## config.mk

```make
export PLATFORM = ihp-sg13g2
export DESIGN_NAME = lm35_temp_reader
export DESIGN_NICKNAME = d
export VERILOG_FILES = /design/src/rtl/lm35_temp_reader.sv
export SDC_FILE = /design/constraint.sdc
export NUM_CORES = 1
export LEC_CHECK = 0
export ABC_CLOCK_PERIOD_IN_PS = 2800
export BUFFER_PORTS_ARGS = -buffer_cell sg13g2_buf_2
export CORE_MARGIN = 20
export CORE_UTILIZATION = 50
export DETAILED_ROUTE_END_ITERATION = 10
export PLACE_DENSITY = 0.76
export SYNTH_ARGS = -nofsm -noshare
export SYNTH_HDL_FRONTEND = slang
export SYNTH_SLANG_ARGS = --single-unit
```

## constraint.sdc

```tcl
create_clock -name CLK -period 2.8 [get_ports CLK]
set_input_delay 0.56 -clock CLK [delete_from_list [all_inputs] [get_ports CLK]]
set_output_delay 0.56 -clock CLK [all_outputs]
set_load 0.005 [all_outputs]
```

## src/rtl/lm35_temp_reader.sv

```systemverilog
// LM35DM temperature reader: frames an 8-bit serial ADC conversion, averages
// 2^AVG_LOG2 samples and raises a hysteretic over-temperature flag.
module lm35_temp_reader #(
  parameter int unsigned CLK_DIV         = 4,
  parameter int unsigned SAMPLE_INTERVAL = 4096,
  parameter int unsigned AVG_LOG2        = 2,
  parameter logic [7:0]  TEMP_HI         = 8'd45,
  parameter logic [7:0]  TEMP_LO         = 8'd40
) (
  input  logic       CLK,
  input  logic       RESET,
  input  logic       ENABLE,
  input  logic       ADC_DOUT,
  output logic       ADC_CS_N,
  output logic       ADC_SCLK,
  output logic [7:0] SAMPLE,
  output logic [7:0] TEMP,
  output logic       TEMP_VALID,
  output logic       OVERTEMP,
  output logic       BUSY
);

  localparam int unsigned DIVW  = (CLK_DIV > 1) ? $clog2(CLK_DIV) : 1;
  localparam int unsigned IVW   = (SAMPLE_INTERVAL > 1) ? $clog2(SAMPLE_INTERVAL) : 1;
  localparam int unsigned ACCW  = 8 + AVG_LOG2;
  localparam int unsigned CNTW  = AVG_LOG2 + 1;
  localparam int unsigned NSAMP = 1 << AVG_LOG2;

  typedef enum logic [2:0] {
    S_IDLE,
    S_SELECT,
    S_SHIFT,
    S_DESELECT,
    S_ACCUM
  } state_t;

  state_t          state, state_nx;
  logic [DIVW-1:0] div, div_nx;
  logic [4:0]      ph, ph_nx;
  logic [IVW-1:0]  interval;
  logic [7:0]      shreg;
  logic [ACCW-1:0] accum;
  logic [CNTW-1:0] count;
  logic            publish;
  logic            aborted;
  logic            div_last;
  logic            start;
  logic            capture;
  logic            cs_n_nx;
  logic            sclk_nx;
  logic            busy_nx;
  logic [7:0]      temp_nx;

  always_ff @(posedge CLK or posedge RESET) begin
    if (RESET) state <= S_IDLE;
    else       state <= state_nx;
  end

  // ph counts SCLK half-periods (18 per frame); even ph = SCLK high.
  always_comb begin
    div_last = (div == DIVW'(CLK_DIV - 1));
    start    = ENABLE && (interval == '0);
    state_nx = state;
    case (state)
      S_IDLE:     if (start) state_nx = S_SELECT;
      S_SELECT:   if (div_last) state_nx = S_SHIFT;
      S_SHIFT:    if (div_last && ph == 5'd17) state_nx = S_DESELECT;
      S_DESELECT: if (div_last) state_nx = S_ACCUM;
      S_ACCUM:    state_nx = S_IDLE;
      default:    state_nx = S_IDLE;
    endcase
    div_nx  = (state == S_IDLE || state_nx != state || div_last) ? '0 : div + 1'b1;
    ph_nx   = (state != S_SHIFT) ? '0 : (div_last ? ph + 5'd1 : ph);
    capture = (state == S_SHIFT) && div_last && !ph[0];
    cs_n_nx = !(state_nx == S_SELECT || state_nx == S_SHIFT);
    busy_nx = (state_nx == S_SELECT || state_nx == S_SHIFT || state_nx == S_DESELECT);
    sclk_nx = (state_nx == S_SHIFT) && !ph_nx[0];
    temp_nx = 8'(accum >> AVG_LOG2);
  end

  always_ff @(posedge CLK or posedge RESET) begin
    if (RESET) begin
      div        <= '0;
      ph         <= '0;
      interval   <= '0;
      shreg      <= '0;
      accum      <= '0;
      count      <= '0;
      publish    <= 1'b0;
      aborted    <= 1'b0;
      ADC_CS_N   <= 1'b1;
      ADC_SCLK   <= 1'b0;
      BUSY       <= 1'b0;
      SAMPLE     <= '0;
      TEMP       <= '0;
      TEMP_VALID <= 1'b0;
      OVERTEMP   <= 1'b0;
    end else begin
      div      <= div_nx;
      ph       <= ph_nx;
      ADC_CS_N <= cs_n_nx;
      ADC_SCLK <= sclk_nx;
      BUSY     <= busy_nx;

      if (state == S_IDLE && start)  interval <= IVW'(SAMPLE_INTERVAL - 1);
      else if (!ENABLE)              interval <= '0;
      else if (interval != '0)       interval <= interval - 1'b1;

      // The null bit shifts in first and falls off the top after 8 more bits.
      if (capture) shreg <= {shreg[6:0], ADC_DOUT};
      if (state == S_SHIFT && state_nx == S_DESELECT) SAMPLE <= shreg;

      if (state == S_IDLE && start) aborted <= 1'b0;
      else if (state != S_IDLE && !ENABLE) aborted <= 1'b1;

      TEMP_VALID <= 1'b0;
      publish    <= 1'b0;
      // Publishing lags the accumulate by one cycle so TEMP reads the final sum.
      if (state == S_ACCUM) begin
        if (aborted || !ENABLE) begin
          accum <= '0;
          count <= '0;
        end else begin
          accum   <= accum + ACCW'(SAMPLE);
          count   <= count + 1'b1;
          publish <= (count == CNTW'(NSAMP - 1));
        end
      end else if (publish) begin
        TEMP       <= temp_nx;
        TEMP_VALID <= 1'b1;
        accum      <= '0;
        count      <= '0;
        if (temp_nx >= TEMP_HI)      OVERTEMP <= 1'b1;
        else if (temp_nx <= TEMP_LO) OVERTEMP <= 1'b0;
      end else if (state == S_IDLE && !ENABLE) begin
        accum <= '0;
        count <= '0;
      end
    end
  end

endmodule

```

# After elaboration in Yosys (flattened, before gate mapping)
# Cells that the tools add are included.
dict set report totals {
  mem_count 0
  reg_bits 66
  ramBits 0
  romBits 0
  wordCells 93
  out_inout_bits 21
  latchBits 0
  input_bits 4
}
dict set report classes {
  n_reduce_logical 28
  bitwise_logic 1
  add_sub_neg 5
  n_eq_ne 13
  shifts 0
  order_cmp 2
  n_div 0
  muxes 27
  n_mul 0
}
# op n
set ops {}
lappend ops {{$mux W10} 4}
lappend ops {{$mux W12} 3}
lappend ops {{$mux W3} 8}
lappend ops {{$eq A3 B2 Y1 const B} 5}
lappend ops {{$logic_not A12 Y1} 1}
lappend ops {{$pmux W3 S4} 1}
lappend ops {{$reduce_bool A12 Y1} 1}
lappend ops {{$sub A12 B1 Y12 const B} 1}
lappend ops {{$add A10 B8 Y10} 1}
lappend ops {{$mux W5} 2}
lappend ops {{$logic_and A1 B1 Y1} 9}
lappend ops {{$ge A8 B6 Y1 const B} 1}
lappend ops {{$le A8 B6 Y1 const B} 1}
lappend ops {{$mux W1} 8}
lappend ops {{$eq A3 B1 Y1 const B} 2}
lappend ops {{$reduce_bool A2 Y1} 3}
lappend ops {{$reduce_bool A3 Y1} 2}
lappend ops {{$add A5 B1 Y5 const B} 1}
lappend ops {{$eq A5 B5 Y1 const B} 1}
lappend ops {{$logic_or A1 B1 Y1} 5}
lappend ops {{$logic_not A1 Y1} 4}
lappend ops {{$add A3 B1 Y3 const B} 1}
lappend ops {{$eq A3 B3 Y1 const B} 1}
lappend ops {{$logic_not A3 Y1} 1}
lappend ops {{other kinds (9)} 9}

# Depth between registers and ports, before layout
# Gate-level depths: netlist (run 1).
dict set report depth {
  word_depth 8
  depth_mapped 9
  mapped_depth_nobuf 7
}

# Least setup slack after synthesis (run 1)
# Ideal clock, no wire load.
dict set report synth_path {
  path_kind {in2reg}
  from {input ENABLE}
  to {register accum[8]}
  stages 5
  setup_slack_ps 1332
  required_ps 2683
  setup_time_ps 117
  t_arrival_ps 1351
  n_path_buf 1
  path_cell_list {nand3b_1 > nor3_1 > buf_1 > and3_1 > a21o_1}
}
dict set report synth_via {
  elab_chain_len 4
  elab_cells_between_ends 6
  classes_between {mux: 2; reduce/logical: 4}
}
# item line
set synth_lines {}
lappend synth_lines {{from (decl)} 12} ;# input logic ENABLE,
lappend synth_lines {{$logic_not A1 Y1 *} {120, 135}}
lappend synth_lines {{$logic_or A1 B1 Y1} 120} ;# if (aborted || !ENABLE) begin
lappend synth_lines {{$mux W10} 120}
lappend synth_lines {{$mux W10} 119} ;# if (state == S_ACCUM) begin
lappend synth_lines {{to (signal assigned)} 124} ;# accum <= accum + ACCW'(SAMPLE);
lappend synth_lines {{to (decl)} 42} ;# logic [ACCW-1:0] accum;
# Every way passes the cells marked *; elsewhere a longest branch is shown, timed or not.
# A chain may end at the register's enable or synchronous reset.

# Final worst setup path (run 1)
dict set report layout_path {
  from {register interval[0]}
  to {register ADC_SCLK}
}
dict set report layout_via {
  elab_chain_len 6
}
# item line
set layout_lines {}
lappend layout_lines {{from (decl)} 40} ;# logic [IVW-1:0] interval;
lappend layout_lines {{from (signal assigned)} 105} ;# if (state == S_IDLE && start) interval <= IVW'(SAMPLE_INTERVAL - 1);
lappend layout_lines {{from (signal assigned)} 107} ;# else if (interval != '0) interval <= interval - 1'b1;
lappend layout_lines {{$logic_not A12 Y1} 62} ;# start = ENABLE && (interval == '0);
lappend layout_lines {{$logic_and A1 B1 Y1} 62}
lappend layout_lines {{$mux W3} 65} ;# S_IDLE: if (start) state_nx = S_SELECT;
lappend layout_lines {{$pmux W3 S4} 64} ;# case (state)
lappend layout_lines {{via state_nx[0]} 37} ;# state_t state, state_nx;
lappend layout_lines {{$eq A3 B2 Y1} 77} ;# sclk_nx = (state_nx == S_SHIFT) && !ph_nx[0];
lappend layout_lines {{$logic_and A1 B1 Y1} 77}
lappend layout_lines {{via sclk_nx} 50} ;# logic sclk_nx;
lappend layout_lines {{to (signal assigned)} 102} ;# ADC_SCLK <= sclk_nx;
lappend layout_lines {{to (decl)} 15} ;# output logic ADC_SCLK,
# The timed path passes the listed nets, and every way through them passes these cells.

==> flow_summary_export.csv, run 1 <==
group,metric,value,unit
routing,vias,2454,
global_route,grt_pass1_vias,2371,
synthesis,synth_seq_cells,66,
setup_path,end_kind,"register",
cts,cts.clk_slew.worst_paths,30,ps
run,cap_viol_max_count,0,
timing,finalSetupViolCount,0,
cts,cts_tree,"done",
timing,slew_viol_final,0,
setup_path,crit_type,"register to register",
routing,ant_nets,0,
cells_and_area,drive_gt1_share,12.8,%
floorplan,start_util,52.0,%
pwr,p_leak,0.337,uW
run_status,status,"finished with violations",
timing,drv_fanout,1,
synthesis,synth_area_per_cell,17.8,um^2
pwr,max-vdd-ir-drop,4.48,mV
routing,viasPerCell,6.17,
synthesis,syn_inst,338,
routing,post_drt_wl_per_cell,21.6,um
timing,fin_tns_setup,0,ps
cells_and_area,synthToLayoutAreaGrowth,11.8,%
synthesis,seq_area_frac_synth,53.7,%
setup_path,path_max_fanout,8,
cts,htree_levels,4,
global_route,antenna_found_initial,0,
cells_and_area,fillCellCount,627,
placement,dp_hpwl,6.46,mm
cts,cts_num_sinks,66,
timing,fin_crit,1730,ps
routing,drt_iter0_markers,93,
cts,numCtsBuffers,17,
timing,relSlewSlack,85.7,%
placement,place.gp.congestion,0.468,
routing,wl,8.61,mm
global_route,grt_usage,5.55,%
synthesis,yosysWarnings,1,
cts,ctsResizeCount,0,
global_route,grt_max_degree,17,
floorplan,core,11600,um^2
floorplan,die_h,150,um
cts,clock_latency,330,ps
cts,post-cts-setup-buffers,0,
timing,fmax,578,MHz
cells_and_area,fin_nets,390,
synthesis,synth_ff_type,"dfrbpq_1",
global_route,grt_pass1_wl,14.1,mm
pwr,powerDensity,337,nW/um^2
synthesis,yosysUniqueCellTypes,33,
setup_path,crit_path_start_kind,"register",
timing,min_period_over_period,61.8,%
timing,final-hold-violation-count,0,
min_path,hp-class,"register to register",
global_route,globalRouteOverflowTotal,0,
synthesis,synth_area,6020,um^2
cts,cts_buffer_depth,2,
synthesis,syn_nets,342,
placement,io_buffers,24,
timing,fin_skew,5.90,ps
timing,rsz0062_at_grt,"no",
floorplan,io_pins,25,
floorplan,dieWidth,150,um
cells_and_area,antennaDiodeCount,0,
cts,cts_root_buf,"buf_4",
cells_and_area,final_cell_area,6730,um^2
setup_path,cp_data_arrival_time,1930,ps
cts,hold_buffers,0,
routing,drtPass1Iterations,4,
floorplan,dieArea,22400,um^2
timing,holdWs,259,ps
floorplan,taps,0,
run_status,violations,"max-fanout violations",
routing,drc,0,
placement,place_area,6260,um^2
pwr,total_power,2270,uW
cells_and_area,finish.utilization,58.1,%
setup_path,critPathRequiredTime,3000,ps
floorplan,rows,28,
timing,max_slew.worst_pin.slew,359,ps
critical path: stages (launching register included):
cell,delay [ps]
dfrbpq_1,220
or4_2,310
nor4_2,170
nand3_1,320
nor4_2,280
nor2b_2,80
nor4_2,140
nor4_1,80
registers in the layout (all words and copies together), names as in the netlist, 2 cells and up:
| register | cells |
|---|---|
| interval | 12 |
| accum | 10 |
| SAMPLE | 8 |
| TEMP | 8 |
| shreg | 8 |
| ph | 5 |
| count | 3 |
| state | 3 |
| div | 2 |
synthesized netlist by cell type (2+ instances only):
library cell,count,share of area [%]
a21o_1,5,1.1
a21oi_1,20,3.0
a221oi_1,6,1.4
a22oi_1,4,0.72
and2_1,9,1.4
and3_1,4,0.84
buf_1,11,1.3
buf_4,2,0.48
dfrbpq_1,66,54
inv_1,16,1.4
mux2_1,26,7.8
nand2_1,28,3.4
nand2b_1,15,2.3
nand3_1,6,0.90
nand4_1,2,0.36
nor2_1,31,3.7
nor2b_1,3,0.45
nor3_1,16,2.4
nor4_1,2,0.36
nor4_2,3,1.1
o21ai_1,32,4.8
or2_1,3,0.45
or3_1,2,0.42
or3_2,2,0.48
xnor2_1,11,2.7
xor2_1,6,1.4
path summary, 6_finish.rpt:
check                           cells after the start                    start                    to  slack (ps)
worst max-delay path                                7  interval[0]$_DFFE_PP0P_    ADC_SCLK$_DFF_PP0_        1070
worst min-delay path                                1     count[2]$_DFFE_PP0P_     publish$_DFF_PP0_         260
worst max register to register                      7  interval[0]$_DFFE_PP0P_    ADC_SCLK$_DFF_PP0_        1070
worst min register to register                      1     count[2]$_DFFE_PP0P_     publish$_DFF_PP0_         260
max in group asynchronous                           5                    RESET  TEMP_VALID$_DFF_PP0_        1590
min in group asynchronous                           2                    RESET     ph[1]$_DFFE_PP0P_         530
per-stage QoR:
step / worst slack (ps) / std cells
3_3_place_gp: 1080 / 367
2_1_floorplan: 878 / 338
3_5_place_dp: 1010 / 367
6_report: 1070 / 398
5_1_grt: 913 / 398
4_1_cts: 1080 / 398
layout by cell type (no fill, tap or decap):
cell	netlist	routed
nand3b_1	1	1
xor2_1	6	6
a21o_1	5	5
or4_1	1	1
nor2_1	31	31
inv_1	16	30
or4_2	1	1
buf_4	2	1
xnor2_1	11	11
nand3_1	6	6
buf_2	1	25
nor3_2	1	1
nor4_2	3	3
nor2b_2	1	1
buf_8	0	16
nor3_1	16	16
nor4_1	2	2
mux2_1	26	26
or2_2	1	1
and3_1	4	4
or3_2	2	2
nor2b_1	3	3
nand2_1	28	28
a221oi_1	6	6
buf_1	11	18
nand4_1	2	2
a22oi_1	4	4
nand2b_1	15	15
dfrbpq_1	66	66
or3_1	2	2
a21oi_1	20	20
and2_1	9	9
o21ai_1	32	32
or2_1	3	3
routing by layer:
layer | vias to the layer above | global-route usage, % | wire, um
Metal4 | 4 | 0 | 301
Metal5 | - | 0 | 36
Metal3 | 60 | 8.01 | 3400
Metal1 | 1339 | - | -
Metal2 | 1051 | 15.0 | 4870
area by class of cell:
class | count | area (um^2) | share of cell area (%)
Clock inverter | 14 | 76.2 | 1.13
Clock buffer | 17 | 392 | 5.83
Timing Repair Buffer | 43 | 357 | 5.31
Inverter | 16 | 87.1 | 1.29
Sequential cell | 66 | 3230 | 48.1
Multi-Input combinational cell | 242 | 2580 | 38.4
logic make-up (layout without fill, tap and decap cells):
| family | count (synthesis) | in the layout | synth area share (%) |
|---|---|---|---|
| AO/OA/AOI/OAI | 67 | 67 | 11.1 |
| flip-flops | 66 | 66 | 53.7 |
| AND/OR/NAND/NOR | 132 | 132 | 19.9 |
| XOR/XNOR | 17 | 17 | 4.10 |
| buffers and inverters | 30 | 90 | 3.41 |
| multiplexers | 26 | 26 | 7.84 |
power by group:
| group | internal, uW | switching, uW |
|---|---|---|
| clock network | 445 | 260 |
| registers | 1340 | 32.9 |
| logic | 88.4 | 102 |
| total | 1870 | 395 |
Power figures use the tool's default switching activity.
==> inputs of run 2 (changes only) <==
- ABC_CLOCK_PERIOD_IN_PS: 2800 -> 1450
- PLACE_DENSITY: 0.76 -> 0.79
- clock period: 2.8 -> 1.45 ns (I/O delays scaled with it)
==> flow_summary_export.csv, run 2 (synthesized netlist as in run 1, its figures left out) <==
group,metric,value,unit
run_status,status,"finished with violations",
run_status,violations,"max-fanout violations",
cts,numCtsBuffers,17,
timing,final-hold-violation-count,0,
global_route,globalRouteOverflowTotal,0,
timing,holdWs,150,ps
placement,dp.cells,386,
cells_and_area,fin_nets,410,
setup_path,path_max_fanout,6,
cells_and_area,largestRegisters,"interval: 12 flops, accum: 10 flops",
routing,wl,9.32,mm
cells_and_area,fillCellCount,606,
timing,finalSetupViolCount,0,
cells_and_area,instances_no_fill,418,
routing,vias,2561,
timing,fmax,733,MHz
cts,clock_latency,330,ps
global_route,grt_pass1_wl,15.2,mm
timing,fin_skew,2.45,ps
timing,min_period_over_period,94.1,%
cells_and_area,regArea,3240,um^2
cells_and_area,top_register,"interval",
cells_and_area,synthToLayoutAreaGrowth,14.5,%
timing,rsz0062_at_grt,"yes",
cts,hold_buffers,0,
timing,max_slew.worst_pin.slew,270,ps
min_path,hp-class,"input port to register",
cts,cts.clk_slew.worst_paths,30,ps
setup_path,crit_type,"register to register",
floorplan,taps,0,
cells_and_area,finish.utilization,59.5,%
placement,place.gp.congestion,0.468,
setup_path,cp_data_arrival_time,1560,ps
floorplan,start_util,52.0,%
global_route,grt_usage,6.02,%
routing,viasPerCell,6.13,
routing,post_drt_wl_per_cell,22.3,um
setup_path,path_cells,"or2_1 -> a221oi_1 -> o21ai_1 -> and2_2 -> o21ai_1 -> nand4_1 -> a221oi_1",
floorplan,core,11600,um^2
run,cap_viol_max_count,0,
routing,drtPass1Iterations,4,
global_route,grt_max_degree,17,
routing,drc,0,
setup_path,end_kind,"register",
setup_path,crit_path_start_kind,"register",
pwr,max-vdd-ir-drop,5.58,mV
cts,cts_buffer_depth,2,
pwr,p_leak,0.331,uW
floorplan,rows,28,
cts,cts_num_sinks,66,
setup_path,worst-path-buf-inv,0,
placement,io_buffers,24,
routing,drt_iter0_markers,122,
timing,fin_tns_setup,0,ps
cells_and_area,final_cell_area,6890,um^2
routing,ant_nets,0,
setup_path,critPathRequiredTime,1640,ps
cts,cts_root_buf,"buf_4",
setup_path,max_stage_delay,220,ps
cells_and_area,multi_input_area,2590,um^2
cells_and_area,drive_gt1_share,14.4,%
setup_path,cpMaxStageDelayCell,"a221oi_1",
floorplan,die_h,150,um
cells_and_area,final_cell_mix,"65 x dfrbpq_1, 33 x buf_1, 32 x o21ai_1",
cells_and_area,final_common_cell,"dfrbpq_1",
timing,fin_crit,1360,ps
cts,cts_tree,"done",
timing,relSlewSlack,89.2,%
cells_and_area,antennaDiodeCount,0,
cts,htree_levels,4,
cells_and_area,largest_reg_flops,12,
pwr,powerDensity,642,nW/um^2
placement,place_area,6400,um^2
global_route,antenna_found_initial,0,
timing,drv_fanout,1,
floorplan,dieWidth,150,um
floorplan,io_pins,25,
setup_path,path_delay_family,"compound AO/OA/AOI/OAI gates",
global_route,grt_pass1_vias,2525,
placement,dp_hpwl,6.99,mm
floorplan,dieArea,22400,um^2
timing,slew_viol_final,0,
==> run 2: changes by cell type in the layout (fill, tap and decap cells not counted), sizes merged <==
cell | previous run | this run
buf | 60 | 80
==> run 2: through the flow <==
stage               setup WS [ps]  total power, uW
floorplan                    83.5             2980
global placement              116             3040
detailed placement           67.5             3070
CTS                          52.0             4430
global route                -51.5             4590
finish                       85.7             4420
==> run 2: power breakdown <==
part           internal, uW  switching [uW]  total [uW]
Clock                   859             504        1360
Combinational           202             216         418
Sequential             2590            57.5        2640
Total                  3650             777        4420
==> run 2: final cells by class <==
type	count	area share [%]
Timing Repair Buffer	63	7.42
Clock inverter	14	1.11
Inverter	16	1.29
Clock buffer	17	5.68
Multi-Input combinational cell	242	37.6
Sequential cell	66	46.9
==> run 2: per-layer routing <==
metal / vias to the layer above / wire length (um) / global-route usage, %
Metal1: 1366 / - / -
Metal2: 1125 / 5290 / 16.3
Metal3: 70 / 3690 / 8.68
Metal4: 0 / 346 / 0
Metal5: - / 0 / 0
==> run 2: worst paths after layout <==
check | slack, ps | startpoint | endpoint | depth (start not counted)
min in group asynchronous | 230 | RESET | SAMPLE[2]$_DFFE_PP0P_ | 2
worst max register to register | 90 | accum[1]$_DFFE_PP0P_ | accum[6]$_DFFE_PP0P_ | 7
worst min-delay path | 150 | ADC_DOUT | shreg[0]$_DFFE_PP0P_ | 2
max in group asynchronous | 780 | RESET | ph[2]$_DFFE_PP0P_ | 4
worst min register to register | 280 | count[2]$_DFFE_PP0P_ | publish$_DFF_PP0_ | 1
worst max-delay path | 90 | accum[1]$_DFFE_PP0P_ | accum[6]$_DFFE_PP0P_ | 7
==> run 2: what timing repair did <==
item	4_1_cts	5_1_grt
resized for setup	0	6
endpoints found under the setup margin	0	14
setup buffers	0	1
==> inputs of run 3 (changes only) <==
- CORE_MARGIN: 20 -> 24
==> flow_summary_export.csv, run 3 (synthesized netlist as in run 1, its figures left out) <==
group,metric,value,unit
timing,relSlewSlack,89.7,%
cts,cts.clk_slew.worst_paths,30,ps
setup_path,r2r-end,"accum[6]$_DFFE_PP0P_",
floorplan,die_h,158,um
placement,io_buffers,24,
setup_path,critPathRequiredTime,1640,ps
cts,htree_levels,4,
global_route,grt_pass1_vias,2563,
pwr,max-vdd-ir-drop,5.20,mV
cts,cts_root_buf,"buf_4",
routing,drt_iter0_markers,145,
timing,fin_skew,4.27,ps
min_path,hp-class,"input port to register",
cells_and_area,fillCellCount,581,
pwr,powerDensity,636,nW/um^2
cells_and_area,finish.utilization,60.0,%
cts,cts_buffer_depth,2,
floorplan,dieWidth,158,um
cells_and_area,top_register,"interval",
setup_path,r2r-start,"accum[1]$_DFFE_PP0P_",
timing,fin_crit,1350,ps
run_status,violations,"max-fanout violations",
placement,place_area,6420,um^2
pwr,p_seq_share,59.8,%
floorplan,taps,0,
routing,vias,2538,
routing,dr_wl_metal3,3.78,mm
cells_and_area,drive_gt1_share,15.0,%
setup_path,rr_worst_depth,7,
routing,wl_metal4,282,um
timing,min_period_over_period,92.8,%
setup_path,end_kind,"register",
cts,hold_buffers,0,
pwr,clkPwrFrac,31.0,%
cts,numCtsBuffers,17,
setup_path,path_cells,"or2_1 -> a221oi_1 -> o21ai_1 -> and2_2 -> o21ai_1 -> nand4_1 -> a221oi_1",
pwr,comb_power_share,9.2,%
global_route,globalRouteOverflowTotal,0,
routing,wl_metal2,5.16,mm
cells_and_area,final_cell_area,6950,um^2
setup_path,crit_path_start_kind,"register",
timing,drv_fanout,1,
routing,drc,0,
pwr,p_int,3640,uW
routing,route.top_layer_used,"Metal4",
floorplan,start_util,52.0,%
routing,ant_nets,0,
cts,clock_latency,330,ps
cells_and_area,largestRegisters,"interval: 12 flops, accum: 10 flops",
floorplan,dieArea,24900,um^2
placement,dp.cells,386,
routing,drtPass1Iterations,4,
pwr,power.net_switching,778,uW
cells_and_area,multi_input_area,2600,um^2
global_route,grt_usage,5.37,%
timing,final-hold-violation-count,0,
min_path,hold_path_depth,2,
placement,place.gp.congestion,0.447,
timing,holdWs,147,ps
timing,fin_tns_setup,0,ps
global_route,antenna_found_initial,0,
floorplan,rows,28,
routing,post_drt_wl_per_cell,21.9,um
pwr,switching_share,17.6,%
cells_and_area,final_common_cell,"dfrbpq_1",
routing,wl,9.23,mm
setup_path,cp_data_arrival_time,1540,ps
run_status,status,"finished with violations",
timing,fmax,743,MHz
cells_and_area,final_cell_mix,"64 x dfrbpq_1, 36 x buf_1, 32 x o21ai_1",
setup_path,cpMaxStageDelayCell,"a221oi_1",
placement,dp_hpwl,6.91,mm
cts,cts_num_sinks,66,
cells_and_area,largest_reg_flops,12,
setup_path,path_max_fanout,6,
routing,viasPerCell,6.03,
timing,max_slew.worst_pin.slew,258,ps
setup_path,crit_type,"register to register",
global_route,grt_max_degree,17,
global_route,grt_pass1_wl,15.2,mm
cells_and_area,fin_nets,413,
timing,slew_viol_final,0,
cells_and_area,regArea,3240,um^2
setup_path,max_stage_delay,220,ps
cells_and_area,antennaDiodeCount,0,
timing,rsz0062_at_grt,"yes",
min_path,holdPathEnd,"shreg[0]$_DFFE_PP0P_",
cells_and_area,instances_no_fill,421,
pwr,p_leak,0.332,uW
cts,cts_tree,"done",
run,cap_viol_max_count,0,
timing,finalSetupViolCount,0,
min_path,worstHoldStart,"ADC_DOUT",
floorplan,io_pins,25,
setup_path,r2r_slack,100,ps
cells_and_area,synthToLayoutAreaGrowth,15.5,%
floorplan,core,11600,um^2
[run 3: stage by stage]
| step | setup WS (ps) | power, uW |
|---|---|---|
| detailed placement | 56.2 | 3070 |
| global route | -5.99 | 4590 |
| global placement | 114 | 3050 |
| CTS | 33.0 | 4450 |
| finish | 105 | 4420 |
| floorplan | 83.5 | 2980 |
[run 3: worst max path at each step]
stage	from	end	slack (ps)	depth (start not counted)
after floorplan	interval[0]$_DFFE_PP0P_	ADC_SCLK$_DFF_PP0_	80	8
after global placement	SAMPLE[0]$_DFFE_PP0P_	accum[6]$_DFFE_PP0P_	110	7
after detailed placement	SAMPLE[0]$_DFFE_PP0P_	accum[8]$_DFFE_PP0P_	60	7
after CTS	SAMPLE[0]$_DFFE_PP0P_	accum[8]$_DFFE_PP0P_	30	7
after global routing	SAMPLE[0]$_DFFE_PP0P_	accum[6]$_DFFE_PP0P_	-6	7
final	accum[1]$_DFFE_PP0P_	accum[6]$_DFFE_PP0P_	100	7
[run 3: power groups by stage]
stage	sequential (uW)	combinational, uW	clock [uW]
2_1_floorplan	2650	325	0
3_3_place_gp	2660	385	0
3_5_place_dp	2670	402	0
4_1_cts	2640	407	1400
5_1_grt	2640	452	1500
6_report	2640	408	1370
[run 3: critical path, delay by kind of cell, from the launching register on]
family | cells | cell delay, ps
flops | 1 | 190
compound gates | 4 | 630
simple gates | 3 | 390
[run 3: metal layers]
layer	vias up	GRT usage [%]
Metal1	1382	-
Metal2	1109	14.2
Metal3	47	8.03
Metal4	0	0
Metal5	-	0
[run 3: cell type report]
type                       count  share of cell area [%]
timing repair buffer          66                    8.09
sequential                    66                    46.6
multi-input combinational    242                    37.3
clock inverter                14                    1.10
inverter                      16                    1.28
clock buffer                  17                    5.64
[run 3: what timing repair did]
action,in CTS,in global routing
setup buffers,0,4
resized for setup,0,7
endpoints found under the setup margin,0,13
